## src/rtl/fdiv_result_packer.sv

```systemverilog
// fdiv_result_packer: normalizes, RNE-rounds and packs Goldschmidt quotients into IEEE singles.
// Define FDIV_PACK_SUBNORMAL_EN for gradual underflow (default flush-to-zero); latency is 2 cycles in both builds.
module fdiv_result_packer #(
    parameter int EXP_W = 10
) (
    input  logic                    clock,
    input  logic                    reset,
    input  logic                    in_valid,
    input  logic                    in_sign,
    input  logic signed [EXP_W-1:0] in_exp,
    input  logic [1:0]              in_kind,
    input  logic                    in_invalid,
    input  logic                    in_dbz,
    input  logic                    q_ready,
    input  logic [31:0]             q,
    output logic                    busy,
    output logic                    out_valid,
    output logic [31:0]             result,
    output logic [4:0]              flags
);
    typedef enum logic [1:0] {IDLE, WAIT, ROUND, OUT} state_t;
    localparam logic [1:0] K_NORMAL = 2'd0, K_NAN = 2'd1, K_INF = 2'd2, K_ZERO = 2'd3;
    localparam logic signed [EXP_W:0] E_MAX = (EXP_W+1)'(255);

    state_t                r_state, w_next;
    logic                  r_sign, r_inv, r_dbz, r_g, r_s;
    logic [1:0]            r_kind;
    logic [22:0]           r_man;
    logic signed [EXP_W:0] r_e, w_e;
    logic [31:0]           r_result, w_res;
    logic [4:0]            r_flags, w_flg;
    logic [23:0]           w_sum;
    logic [30:0]           w_uf_res;
    logic                  w_up, w_ovf, w_unf, w_norm, w_uf_x;

    always_ff @(posedge clock) begin
        if (reset) begin
            r_state  <= IDLE;
            r_result <= '0;
            r_flags  <= '0;
        end else begin
            r_state <= w_next;
            if (r_state == IDLE && in_valid) begin
                r_sign <= in_sign;
                r_kind <= in_kind;
                r_inv  <= in_invalid;
                r_dbz  <= in_dbz;
                r_e    <= {in_exp[EXP_W-1], in_exp};
            end
            if (r_state == WAIT && q_ready) begin
                r_man <= q[31] ? q[30:8] : q[29:7];
                r_g   <= q[31] ? q[7] : q[6];
                r_s   <= q[31] ? |q[6:0] : |q[5:0];
                r_e   <= q[31] ? r_e : r_e - 1'b1;
            end
            if (r_state == ROUND) begin
                r_result <= w_res;
                r_flags  <= w_flg;
            end
        end
    end

    always_comb begin
        w_next = r_state;
        case (r_state)
            IDLE:    w_next = in_valid ? (in_kind == K_NORMAL ? WAIT : ROUND) : IDLE;
            WAIT:    w_next = q_ready ? ROUND : WAIT;
            ROUND:   w_next = OUT;
            default: w_next = IDLE;
        endcase
    end

    assign w_up   = r_g & (r_s | r_man[0]);
    assign w_sum  = {1'b0, r_man} + {23'b0, w_up};
    assign w_e    = r_e + {{EXP_W{1'b0}}, w_sum[23]};
    assign w_ovf  = w_e >= E_MAX;
    assign w_unf  = w_e[EXP_W] | ~|w_e;
    assign w_norm = r_kind == K_NORMAL;

`ifdef FDIV_PACK_SUBNORMAL_EN
    // Subnormal path re-rounds the unrounded significand shifted right by 1-e.
    logic signed [EXP_W:0] w_shf;
    logic [4:0]            w_sh;
    logic [48:0]           w_sv;
    logic                  w_sg, w_ss;
    assign w_shf    = (EXP_W+1)'(1) - r_e;
    assign w_sh     = (w_shf > (EXP_W+1)'(25)) ? 5'd25 : w_shf[4:0];
    assign w_sv     = 49'({1'b1, r_man, r_g, 25'b0} >> w_sh);
    assign w_sg     = w_sv[25];
    assign w_ss     = r_s | (|w_sv[24:0]);
    assign w_uf_res = {8'h00, w_sv[48:26]} + {30'b0, w_sg & (w_ss | w_sv[26])};
    assign w_uf_x   = w_sg | w_ss;
`else
    assign w_uf_res = '0;
    assign w_uf_x   = 1'b1;
`endif

    assign w_res = r_kind == K_NAN  ? 32'h7FC00000 :
                   r_kind == K_INF  ? {r_sign, 8'hFF, 23'h0} :
                   r_kind == K_ZERO ? {r_sign, 31'h0} :
                   w_ovf            ? {r_sign, 8'hFF, 23'h0} :
                   w_unf            ? {r_sign, w_uf_res} :
                                      {r_sign, w_e[7:0], w_sum[22:0]};
    assign w_flg = {r_inv, r_dbz, w_norm & w_ovf, w_norm & ~w_ovf & w_unf & w_uf_x,
                    w_norm & (w_ovf | (w_unf ? w_uf_x : (r_g | r_s)))};

    assign busy      = r_state != IDLE;
    assign out_valid = r_state == OUT;
    assign result    = r_result;
    assign flags     = r_flags;
endmodule

```

## config.mk

```make
export PLATFORM = asap7
export DESIGN_NAME = fdiv_result_packer
export DESIGN_NICKNAME = d
export VERILOG_FILES = /design/src/rtl/fdiv_result_packer.sv
export SDC_FILE = /design/constraint.sdc
export NUM_CORES = 1
export LEC_CHECK = 0
export BUFFER_PORTS_ARGS = -buffer_cell BUFx3_ASAP7_75t_R
export CAP_MARGIN = 15
export CORE_ASPECT_RATIO = 1.4
export CORE_MARGIN = 2
export CORE_UTILIZATION = 39
export CORNER = TC
export DETAILED_ROUTE_END_ITERATION = 10
export SLEW_MARGIN = 10
export SYNTH_ARGS = -nofsm -noshare
export SYNTH_HDL_FRONTEND = slang
export SYNTH_SLANG_ARGS = --single-unit
```

## constraint.sdc

```tcl
# times in ps, capacitances in fF
create_clock -name clock -period 600 [get_ports clock]
set_input_delay 90 -clock clock [delete_from_list [all_inputs] [get_ports clock]]
set_output_delay 90 -clock clock [all_outputs]
set_load 1 [all_outputs]
```

-- Word-level counts from Yosys, hierarchy flattened
Index checks and enable logic that the tools add are counted.
- bitwise logic cells: 11
- reduce and logical (&&, ||, !) cells: 14
- order comparisons: 1
- eq/ne operators: 7
- mux-type cells: 16
- add/subtract/negate cells: 3
- operators by type and width (operator ; count):
    31-bit 2-to-1 mux ; 4
    11-bit 2-to-1 mux ; 3
    32-bit 2-to-1 mux ; 1
    23-bit by 1-bit adder with 24-bit output ; 1
    23-bit 2-to-1 mux ; 1
    11-bit by 1-bit adder with 11-bit output ; 1
    11-bit by 9-bit greater-or-equal comparator with 1-bit output (second input constant) ; 1
    11-bit OR reduction ; 1
    11-bit by 1-bit subtractor with 11-bit output (second input constant) ; 1
    2-bit == test (second input constant) ; 4
    7-bit OR reduction ; 1
    2-bit zero test ; 3
    2-bit 2-to-1 mux ; 3
    2-bit one-hot mux with 3 select lines ; 1
    6-bit OR reduction ; 1
    1-bit bitwise AND ; 5
    2-bit by 1-bit == test with 1-bit output (second input constant) ; 2
    1-bit bitwise OR ; 4
    2-bit AND reduction ; 2
    2-bit nonzero test ; 2
    1-bit 2-to-1 mux ; 3
    3-bit AND reduction ; 1
    1-bit logical AND ; 2
    2-bit != test (second input constant) ; 1
    other kinds (2) ; 3
- logic and storage cells: 63
- flip-flop bits (word level): 80

-- Logic depth before layout (Yosys ltp)
Gate-level depths: netlist of run 1.
- word-level depth: 12
- mapped depth: 11

-- Least setup slack after synthesis of run 1
No wires, ideal clock.
- path kind: reg-to-reg
- start point: register r_g
- end point: register r_result[1], in the netlist result[1]
- setup slack: 118.6 ps
- data arrival time: 460.0 ps
- buffers on the path: 3
- cell stages (with the launch flop): 12
- cells stage by stage: DFFHQNx1 > BUFx6f > OR4x1 > OR3x2 > OR5x1 > BUFx6f > OR4x1 > XOR2x2 > OR4x1 > OR4x2 > BUFx6f > OAI22x1
- word-level cells in the longest chain between the ends: 11
- RTL lines (item ; line ; source):
    from (decl) ; 26 ; logic r_sign, r_inv, r_dbz, r_g, r_s;
    from (signal assigned) ; 52 ; r_g <= q[31] ? q[7] : q[6];
    1-bit bitwise AND * ; 73 ; assign w_up = r_g & (r_s | r_man[0]);
    23-bit by 1-bit adder with 24-bit output * ; 74 ; assign w_sum = {1'b0, r_man} + {23'b0, w_up};
    parallel branches: the longest is 5 deep, another holds 11-bit by 1-bit adder with 11-bit output ; - ;
    31-bit 2-to-1 mux * ; 101 ; w_ovf ? {r_sign, 8'hFF, 23'h0} :
    31-bit 2-to-1 mux * ; 100 ; r_kind == K_ZERO ? {r_sign, 31'h0} :
    31-bit 2-to-1 mux * ; 99 ; r_kind == K_INF ? {r_sign, 8'hFF, 23'h0} :
    32-bit 2-to-1 mux * ; 98 ; assign w_res = r_kind == K_NAN ? 32'h7FC00000 :
    to (signal assigned) ; 57 ; r_result <= w_res;
    to (decl) ; 30 ; logic [31:0] r_result, w_res;
Mark *: on every way between the ends.
A chain may end at the register's enable or synchronous reset.

-- Final worst setup path of run 1
- start point: register r_g
- end point: register r_result[21], in the netlist result[21]
Same word-level chain as after synthesis.

==> key figures, run 1 <==
Yosys
  • Synth unique cells: 26
  • Mapped Avg Cell Area: around 0.13 um^2
  • Synth warn: 1
  • Syn Nets: 533
  • Synth Register Bits: 80
  • Synth Instances: about 480
  • Register area share after synthesis: 37.5%
  • Synthesized area: about 62 um^2

Layout
  • Number of diodes: 0
  • Nets: approximately 610
  • Share of layout cells above drive strength 1: approximately 34%
  • Fin area: approximately 73 um^2
  • Post-Layout Cell Count: about 670
  • Area Overhead vs Synth: 17.2%
  • Final core utilization: between 40% and 50%
  • Fill count: 881

Setup path
  • CP top delay family: simple AND/OR/NAND/NOR gates
  • CP cell instances: OR4x1 -> OR3x2 -> OR5x1 -> OR4x1 -> XOR2x2 -> OR4x1 -> OR4x2 -> OAI22x1
  • Crit path buffers/inverters: 0
  • Most used cell along the critical path: OR4x1
  • Slowest cell delay on critical path: between 90 and 100 ps
  • Type of the worst setup path: reg -> reg
  • Crit path capture type: flop
  • Crit path max fanout: 22
  • Crit path max-delay cell type: OR4x2
  • Crit path DAT: 555 ps
  • Worst Path Required: approximately 650 ps
  • Critical Path Source Type: flop

Global route
  • Gr usage total: under 10%
  • Via count of the first global-routing pass: between 4000 and 5000
  • Largest net degree at the start of global routing: 27
  • Grt total ovfl: 0
  • First-pass GRT wire length: slightly above 2000 um

CTS
  • Cts hold-fix bufs: 0
  • Post-CTS setup buffer count: 0
  • Clk root buf: BUFx4
  • Max Root-Sink Buffers: 2
  • CTS Buf Count: 9
  • CTS tree: done
  • H-tree levels: 3
  • Worst skew pair latency: 64 ps
  • Resize count post-CTS: 0
  • Sink Count: 80
  • Clock-pin slew on the worst setup and hold paths: ~25 ps

Pwr
  • Seq pwr share: around half
  • Peak supply drop: between 2 and 3 mV
  • Clock power frac: between 10% and 20%
  • Int Power: approximately 360 uW
  • Sw Share: between 30% and 40%
  • Pwr dens: 7350 nW/um^2
  • Gate power share: roughly 30%
  • Cell leakage power: ~0.064 uW
  • Switch Pwr: ~180 uW

Placement
  • Post-DP HPWL: slightly above 1000 um
  • Area after DPL: 71.1 um^2
  • Routability cong.: ~0.53
  • Pre-CTS WS: just under 100 ps
  • Placed cells: roughly 660
  • I/O Buffers: 89

Timing
  • Worst-margin pin slew: about 260 ps
  • Final setup TNS: 0 ps
  • RSZ-0062 raised after global routing: false
  • Final WS setup: just over 90 ps
  • Period utilization: between 80 and 90%
  • Final setup violation count: 0
  • Final count of hold timing violations: 0
  • Max-slew headroom: 17.3%
  • Fin. max-slew vios: 0
  • Maximum clock rate: between 1500 and 2000 MHz
  • Skew final: 4.46 ps
  • Fin crit period: 509 ps

Route
  • First DRT Iteration DRCs: 93
  • Final wirelength: about 1200 um
  • Final ANT Viol Nets: 0
  • Via count: 4244
  • # DRC: 0
  • Post-DR wirelength/cell: roughly 1.8 um
  • First-pass DRT Iterations: 3
  • Avg Vias per Cell: 6.34

Status
  • Status: complete, no violations

Die
  • Die height: between 15 and 20 um
  • # rows: 54
  • Die ar.: between 200 and 300 um^2
  • Core Region: 154 um^2
  • Io pins: 90
  • Starting Density: 40.3%
  • DIE WIDTH: between 10 and 15 um

Job
  • Max_cap viols: 0

Min path
  • Worst hold path class: in -> reg
==> cells in the mapped netlist <==
| library cell | n | share of area [%] |
|---|---|---|
| OR2x2 | 6 | 0.84 |
| NOR2x1 | 15 | 2.1 |
| AND4x1 | 3 | 0.49 |
| OAI22x1 | 26 | 6.1 |
| OA211x2 | 28 | 5.3 |
| AO21x1 | 26 | 3.7 |
| NAND2x1 | 43 | 6.1 |
| AND2x2 | 9 | 1.3 |
| AO221x1 | 6 | 1.4 |
| OR4x1 | 14 | 2.3 |
| OR5x1 | 3 | 0.56 |
| AND5x1 | 1 | 0.19 |
| OR3x2 | 1 | 0.16 |
| XNOR2x2 | 16 | 4.1 |
| INVx1 | 66 | 4.6 |
| DFFHQNx1 | 80 | 38 |
| OR3x1 | 20 | 2.8 |
| AND3x1 | 8 | 1.1 |
| OAI21x1 | 24 | 4.5 |
| AOI21x1 | 32 | 6.0 |
| AOI22x1 | 5 | 1.2 |
| BUFx2 | 26 | 3.0 |
| OA21x2 | 15 | 2.5 |
| BUFx6f | 4 | 0.94 |
| XOR2x2 | 4 | 1.0 |
| OR4x2 | 1 | 0.19 |
==> layout by cell type (no fill, tap or decap) <==
| cell | synthesis | layout |
|---|---|---|
| OR2x2 | 6 | 6 |
| AND5x1 | 1 | 1 |
| BUFx24 | 0 | 1 |
| OA211x2 | 28 | 28 |
| INVx1 | 66 | 66 |
| AO21x1 | 26 | 26 |
| OR3x1 | 20 | 20 |
| INVx3 | 0 | 2 |
| AOI22x1 | 5 | 5 |
| XNOR2x2 | 16 | 16 |
| NAND2x1 | 43 | 43 |
| AND3x1 | 8 | 8 |
| DFFHQNx1 | 80 | 80 |
| OAI21x1 | 24 | 24 |
| BUFx4 | 0 | 9 |
| OAI22x1 | 26 | 26 |
| OA21x2 | 15 | 15 |
| BUFx3 | 0 | 95 |
| AOI21x1 | 32 | 32 |
| AND2x2 | 9 | 9 |
| OR3x2 | 1 | 1 |
| OR4x2 | 1 | 1 |
| AND4x1 | 3 | 3 |
| OR5x1 | 3 | 3 |
| OR4x1 | 14 | 14 |
| AO221x1 | 6 | 6 |
| BUFx2 | 26 | 1 |
| NOR2x1 | 15 | 15 |
| BUFx4f | 0 | 1 |
| XOR2x2 | 4 | 4 |
==> state kept, by name, indices dropped and copies added, names as in the netlist <==
signal / flops
r_state: 2
r_man: 23
r_kind: 2
r_g: 1
r_e: 11
r_sign: 1
r_inv: 1
result: 32
r_s: 1
r_dbz: 1
flags: 5
==> metrics by stage <==
stage          total power [uW]  hold slack [ps]
2_1_floorplan               414             50.5
3_3_place_gp                440             52.4
6_report                    535             43.5
5_1_grt                     555             39.4
3_5_place_dp                442             52.1
4_1_cts                     539             41.6
==> cells by family (layout without fill, tap and decap cells) <==
kind of cell	after synthesis	in the layout	share of synthesized area (%)
flip-flops	80	80	37.5
buffers and inverters	96	175	8.63
AO/OA/AOI/OAI	162	162	30.6
XOR/XNOR	20	20	5.16
AND/OR/NAND/NOR	124	124	18.1
==> power by group through the flow <==
stage | combinational (uW) | sequential (uW) | clock (uW)
2_1_floorplan | 152 | 262 | 0
3_3_place_gp | 164 | 277 | 0
3_5_place_dp | 164 | 278 | 0
4_1_cts | 165 | 271 | 103
5_1_grt | 173 | 274 | 108
6_report | 163 | 270 | 102
==> final timing paths <==
kind / startpoint / endpoint / slack, ps / depth (start not counted)
max reg2reg: r_g$_DFFE_PP_ / result[21]$_SDFFE_PP0P_ / 91 / 8
min reg2reg: result[17]$_SDFFE_PP0P_ / result[17]$_SDFFE_PP0P_ / 52 / 1
min: in_sign / r_sign$_DFFE_PP_ / 43 / 2
max: r_g$_DFFE_PP_ / result[21]$_SDFFE_PP0P_ / 91 / 8
==> area by class of cell <==
class | count | area (um^2) | area share [%]
Tap cell | 108 | 3.15 | 4.32
Multi-Input combinational cell | 306 | 33.5 | 45.9
Clock buffer | 12 | 1.55 | 2.12
Timing Repair Buffer | 95 | 8.31 | 11.4
Clock inverter | 2 | 0.146 | 0.200
Sequential cell | 80 | 23.3 | 32.0
Inverter | 66 | 2.89 | 3.96
==> per-layer routing <==
layer	vias up	GRT usage [%]	wire, um
M1	1813	-	-
M2	2215	11.3	471
M3	171	10.5	581
M4	45	2.42	105
M5	0	2.52	66
M6	0	0	0
M7	-	0	0
(Power assumes the default switching activity.)
==> run 2: changes to the inputs <==
clock period = 510 ps   (was 600 ps; I/O delays follow)
==> run 2 against run 1 <==
  * Power grew 29%
  * Worst hold slack worse by 15 ps
  * Largest cell class unchanged
  * Clock power increased by 65%
  * Clock skew increased by 0.50 ps
  * Critical path type unchanged
==> key figures, run 2 (same netlist as run 1, synthesis figures left out) <==
Min path
  • Hold_sp: in_dbz
  • Worst hold path class: in -> reg

CTS
  • Worst skew pair latency: 65 ps
  • Clock-pin slew on the worst setup and hold paths: 27 ps
  • CTS Buf Count: 9
  • H-tree levels: 3
  • Post-CTS setup buffer count: 0
  • Max Root-Sink Buffers: 2
  • Sink Count: 80
  • CTS tree: done
  • Clk root buf: BUFx4

Route
  • First DRT Iteration DRCs: 92
  • Wire length on M2: roughly 480 um
  • Final ANT Viol Nets: 0
  • Via count: around 4300
  • M3 wire length: 598 um
  • # DRC: 0
  • Post-DR wirelength/cell: around 1.8 um
  • First-pass DRT Iterations: 3
  • Avg Vias per Cell: approximately 6.4
  • M4 WL post-DR: 106 um
  • Final wirelength: ~1200 um

Setup path
  • Critical Path Source Type: flop
  • Critical Path Start: r_man[1]$_DFFE_PP_
  • Type of the worst setup path: reg -> reg
  • Crit path max fanout: 22
  • Crit path capture type: flop
  • R2r startpoint: r_man[1]$_DFFE_PP_
  • Crit path DAT: approximately 540 ps
  • Worst Path Required: roughly 560 ps

Timing
  • Final count of hold timing violations: 0
  • Worst-margin pin slew: 135 ps
  • Maximum clock rate: a little over 2000 MHz
  • Fin crit period: 497 ps
  • RSZ-0062 raised after global routing: false
  • Final setup violation count: 0
  • Fin. max-slew vios: 0
  • Skew final: 4.97 ps
  • Max-slew headroom: 57.9%
  • Final setup TNS: 0 ps
  • Period utilization: 97.4%

Job
  • Max_cap viols: 0

Status
  • Status: complete, no violations

Pwr
  • Peak supply drop: 3.32 mV
  • Pwr dens: approximately 9200 nW/um^2
  • Cell leakage power: 0.0670 uW

Die
  • Starting Density: approximately two fifths
  • Die height: about 19 um
  • Io pins: 90
  • Core Region: about 150 um^2
  • Die ar.: about 280 um^2
  • # rows: 54
  • DIE WIDTH: roughly 15 um

Placement
  • I/O Buffers: a little under 90
  • Routability cong.: about 0.54
  • Area after DPL: between 70 and 80 um^2
  • Post-DP HPWL: approximately 1000 um

Layout
  • Max reg flops: 32
  • Fill count: about 850
  • Commonest non-fill, non-tap cells in the layout: BUFx3 (104), DFFHQNx1 (80), INVx1 (66), NAND2x1 (43), AOI21x1 (32)
  • Commonest non-fill, non-tap cell in the layout: BUFx3
  • Number of diodes: 0
  • Area Overhead vs Synth: 20.0%
  • Fin area: roughly 75 um^2
  • Nets: 618
  • Share of layout cells above drive strength 1: a little over a third

Global route
  • Via count of the first global-routing pass: a little over 4000
  • Grt total ovfl: 0
  • Largest net degree at the start of global routing: 27
  • Gr usage total: ~5.4%
  • First-pass GRT wire length: 2000 um
-- run 2: report_power, final --
group | internal, uW | total [uW] | switching, uW
sequential | 257 | 307 | 49.7
clock | 98.4 | 168 | 69.6
combinational | 115 | 213 | 98.1
-- run 2: worst max-delay path, cell delays in order, from the launching register on --
cell      delay (ps)
DFFHQNx1          70
OR4x1             55
OR3x2             50
OR5x1             55
OR4x1             49
XOR2x2            36
OR4x1             36
OR4x2             90
OAI22x1           32
-- run 2: what timing repair did --
action / CTS / global route
hold buffers: 0 / 0
endpoints found under the setup margin: 0 / 1
resized for setup: 0 / 0
-- run 2: stage by stage --
stage	worst slack [ps]	std cells	utilization, %	power [uW]	hold slack, ps
2_1_floorplan	28.6	482	-	487	50.5
5_1_grt	0.797	680	48.3	711	23.9
3_5_place_dp	20.7	664	46.6	531	52.6
6_report	13.3	680	48.3	688	28.6
3_3_place_gp	22.6	664	46.6	528	52.5
4_1_cts	11.4	680	48.3	693	25.7
-- run 2: routing by layer --
layer | global-route usage (%) | part of all wire (%)
M2 | 11.1 | 38
M3 | 10.7 | 48
M4 | 2.62 | 8.5
M5 | 2.34 | 5.1
M6 | 0 | 0
M7 | 0 | 0
-- run 2: final timing paths --
check / to / slack (ps) / cells after the start
max: result[21]$_SDFFE_PP0P_ / 13 / 8
min: r_dbz$_DFFE_PP_ / 29 / 2
min reg2reg: result[3]$_SDFFE_PP0P_ / 52 / 1
max reg2reg: result[21]$_SDFFE_PP0P_ / 13 / 8
-- run 2: final cells by class --
type | instances | area (um^2) | area share [%]
Tap cell | 108 | 3.15 | 4.22
Inverter | 66 | 2.89 | 3.87
Clock buffer | 14 | 2.42 | 3.25
Sequential cell | 80 | 23.3 | 31.3
Multi-Input combinational cell | 306 | 33.5 | 44.9
Clock inverter | 2 | 0.233 | 0.313
Timing Repair Buffer | 104 | 9.10 | 12.2
==> run 3: changes to the inputs <==
ABC_AREA = 1   (was not set)
CORE_MARGIN = 3   (was 2)
CORE_UTILIZATION = 58   (was 39)
PLACE_DENSITY = 0.82   (was not set)
==> run 3 against run 2 <==
  * Clock skew fell by 0.65 ps
  * Worst hold slack got worse by 0.22 ps
  * Final cell count is 16% higher
  * Global-route usage is 0.50 points higher
  * Critical path type unchanged
  * Largest power group is now combinational logic
  * Synthesized area is 21% higher
  * Die area increased by 9.5%
==> key figures, run 3 <==
Status
  • Status: complete, no violations

Job
  • Max_cap viols: 0

Pwr
  • Sw Share: ~40%
  • Int Power: around 500 uW
  • Cell leakage power: 0.0704 uW
  • Seq pwr share: between 40% and 50%
  • Clock power frac: 15.7%
  • Pwr dens: 9770 nW/um^2
  • Gate power share: between 40 and 50%
  • Peak supply drop: between 2 and 3 mV
  • Total power draw: 825 uW
  • Switch Pwr: roughly 330 uW

Yosys
  • Syn Nets: between 600 and 700
  • Mapped Avg Cell Area: approximately 0.12 um^2
  • Register area share after synthesis: roughly 31%
  • Main synth FF type: DFFHQNx1
  • Synth unique cells: 40
  • Synthesized area: around 75 um^2
  • Post-synth top cells: INVx1 (96), AO21x1 (84), DFFHQNx1 (80)
  • Synth area leaders: DFFHQNx1 (31%), AO21x1 (9.8%), AOI21x1 (7.9%)
  • Synth warn: 1
  • Synth Instances: between 600 and 700
  • Top-count cell post-synth: INVx1
  • Leading area contributor after synthesis: DFFHQNx1
  • Synth top area share: between 30% and 40%
  • Synth Register Bits: 80
  • Asr flop ratio synth: 0%

Setup path
  • R2R depth: 9
  • Most used cell along the critical path: INVx1
  • CP cell instances: INVx1 -> NAND2x1 -> NOR2x1 -> AND2x2 -> AO21x1 -> INVx1 -> AOI21x1 -> OAI21x1 -> OA22x2
  • Critical Path Start: r_state[0]$_SDFF_PP0_
  • Crit path capture type: flop
  • Crit path buffers/inverters: 2
  • Crit path max-delay cell type: DFFHQNx1
  • Type of the worst setup path: reg -> reg
  • Worst Path Required: between 500 and 600 ps
  • R2r startpoint: r_state[0]$_SDFF_PP0_
  • Reg2reg end: r_e[9]$_DFFE_PP_
  • Crit path max fanout: 21
  • Slowest cell delay on critical path: approximately 100 ps
  • Crit path DAT: 495 ps
  • Reg2reg setup slack: roughly 68 ps
  • CP top delay family: compound AO/OA/AOI/OAI gates
  • Critical Path Source Type: flop

Timing
  • Skew final: approximately 4.3 ps
  • Final setup TNS: 0 ps
  • Fin. max-slew vios: 0
  • RSZ-0062 raised after global routing: false
  • Worst-margin pin slew: between 200 and 250 ps
  • Final setup violation count: 0
  • Period utilization: a little under 90%
  • Maximum clock rate: roughly 2300 MHz
  • Fin crit period: roughly 440 ps
  • Final count of hold timing violations: 0
  • Max-slew headroom: between 30% and 40%

Layout
  • Fill count: about 700
  • Final core utilization: about two thirds
  • Number of diodes: 0
  • Max reg flops: 32
  • Area Overhead vs Synth: 12.4%
  • Share of layout cells above drive strength 1: between 20 and 30%
  • Storage cell area: around 23 um^2
  • Nets: ~740
  • Commonest non-fill, non-tap cell in the layout: INVx1
  • Multi-input logic area: 43.5 um^2
  • Commonest non-fill, non-tap cells in the layout: INVx1 (96), BUFx3 (94), AO21x1 (84), DFFHQNx1 (80), NOR2x1 (57)

CTS
  • Worst skew pair latency: between 60 and 70 ps
  • Clock-pin slew on the worst setup and hold paths: about 27 ps
  • Cts hold-fix bufs: 0
  • Max Root-Sink Buffers: 2
  • CTS tree: done
  • Sink Count: 80
  • Post-CTS setup buffer count: 0
  • Resize count post-CTS: 0
  • Clk root buf: BUFx4
  • CTS Buf Count: 9
  • H-tree levels: 3

Global route
  • Gr usage total: under 10%
  • Largest net degree at the start of global routing: 37
  • Via count of the first global-routing pass: approximately 5000
  • First-pass GRT wire length: 2390 um
  • Grt total ovfl: 0

Min path
  • Hold_sp: in_sign
  • Hold path endpoint: r_sign$_DFFE_PP_
  • Hold depth: 2
  • Worst hold path class: in -> reg

Route
  • Avg Vias per Cell: between 6 and 7
  • First-pass DRT Iterations: 3
  • Final ANT Viol Nets: 0
  • First DRT Iteration DRCs: 31
  • Via count: approximately 5100
  • Final wirelength: ~1500 um
  • # DRC: 0
  • Post-DR wirelength/cell: 1.90 um

Die
  • # rows: 48
  • Core Region: around 120 um^2
  • Die ar.: 304 um^2
  • Die height: between 15 and 20 um
  • DIE WIDTH: about 16 um
  • Starting Density: between 60% and 70%
  • Io pins: 90

Placement
  • Routability cong.: approximately 0.55
  • Post-DP HPWL: about 1200 um
  • I/O Buffers: approximately 90
run 3: logic make-up after synthesis:
logic type             after synthesis  synth area share [%]
XOR/XNOR                            21                  4.48
AND/OR/NAND/NOR                    175                  25.0
AO/OA/AOI/OAI                      203                  28.4
buffers and inverters              135                  11.0
flip-flops                          80                  31.0
run 3: worst max-delay path by stage:
stage,slack [ps],end,cells past startpoint
2_1_floorplan,93,result[11]$_SDFFE_PP0P_,13
3_3_place_gp,81,r_e[9]$_DFFE_PP_,9
3_5_place_dp,73,r_e[9]$_DFFE_PP_,9
4_1_cts,73,r_e[9]$_DFFE_PP_,9
5_1_grt,49,r_e[9]$_DFFE_PP_,9
6_report,68,r_e[9]$_DFFE_PP_,9
run 3: power by group through the flow:
stage | clock network [uW] | logic (uW) | registers, uW
2_1_floorplan | 0 | 335 | 336
3_3_place_gp | 0 | 351 | 348
3_5_place_dp | 0 | 356 | 350
4_1_cts | 131 | 357 | 341
5_1_grt | 136 | 372 | 346
6_report | 130 | 355 | 341
run 3: cell type report:
cell class                      instances  share of cell area (%)
Sequential cell                        80                    27.6
Tap cell                               96                    3.31
Inverter                              100                    5.35
Multi-Input combinational cell        399                    51.5
Timing Repair Buffer                   95                    9.91
Clock inverter                          5                   0.518
Clock buffer                           11                    1.74
run 3: metrics by stage:
step	cells	hold WS [ps]	setup WS (ps)	area, um^2
after floorplan	614	51.4	93.0	75.1
after global placement	770	52.7	80.7	82.5
after detailed placement	770	55.3	73.1	82.5
after CTS	786	25.9	73.1	84.4
after global routing	786	23.5	49.3	84.4
final	786	28.3	67.9	84.4
run 3: routing by layer:
layer | wire length (um) | part of all wire (%) | vias up | global-route usage [%]
M5 | 82 | 5.5 | 2 | 2.48
M3 | 724 | 48 | 230 | 11.7
M4 | 175 | 12 | 69 | 3.41
M6 | 0 | 0 | 0 | 0
M2 | 510 | 34 | 2649 | 11.4
M1 | - | - | 2133 | -
M7 | 0 | 0 | - | 0
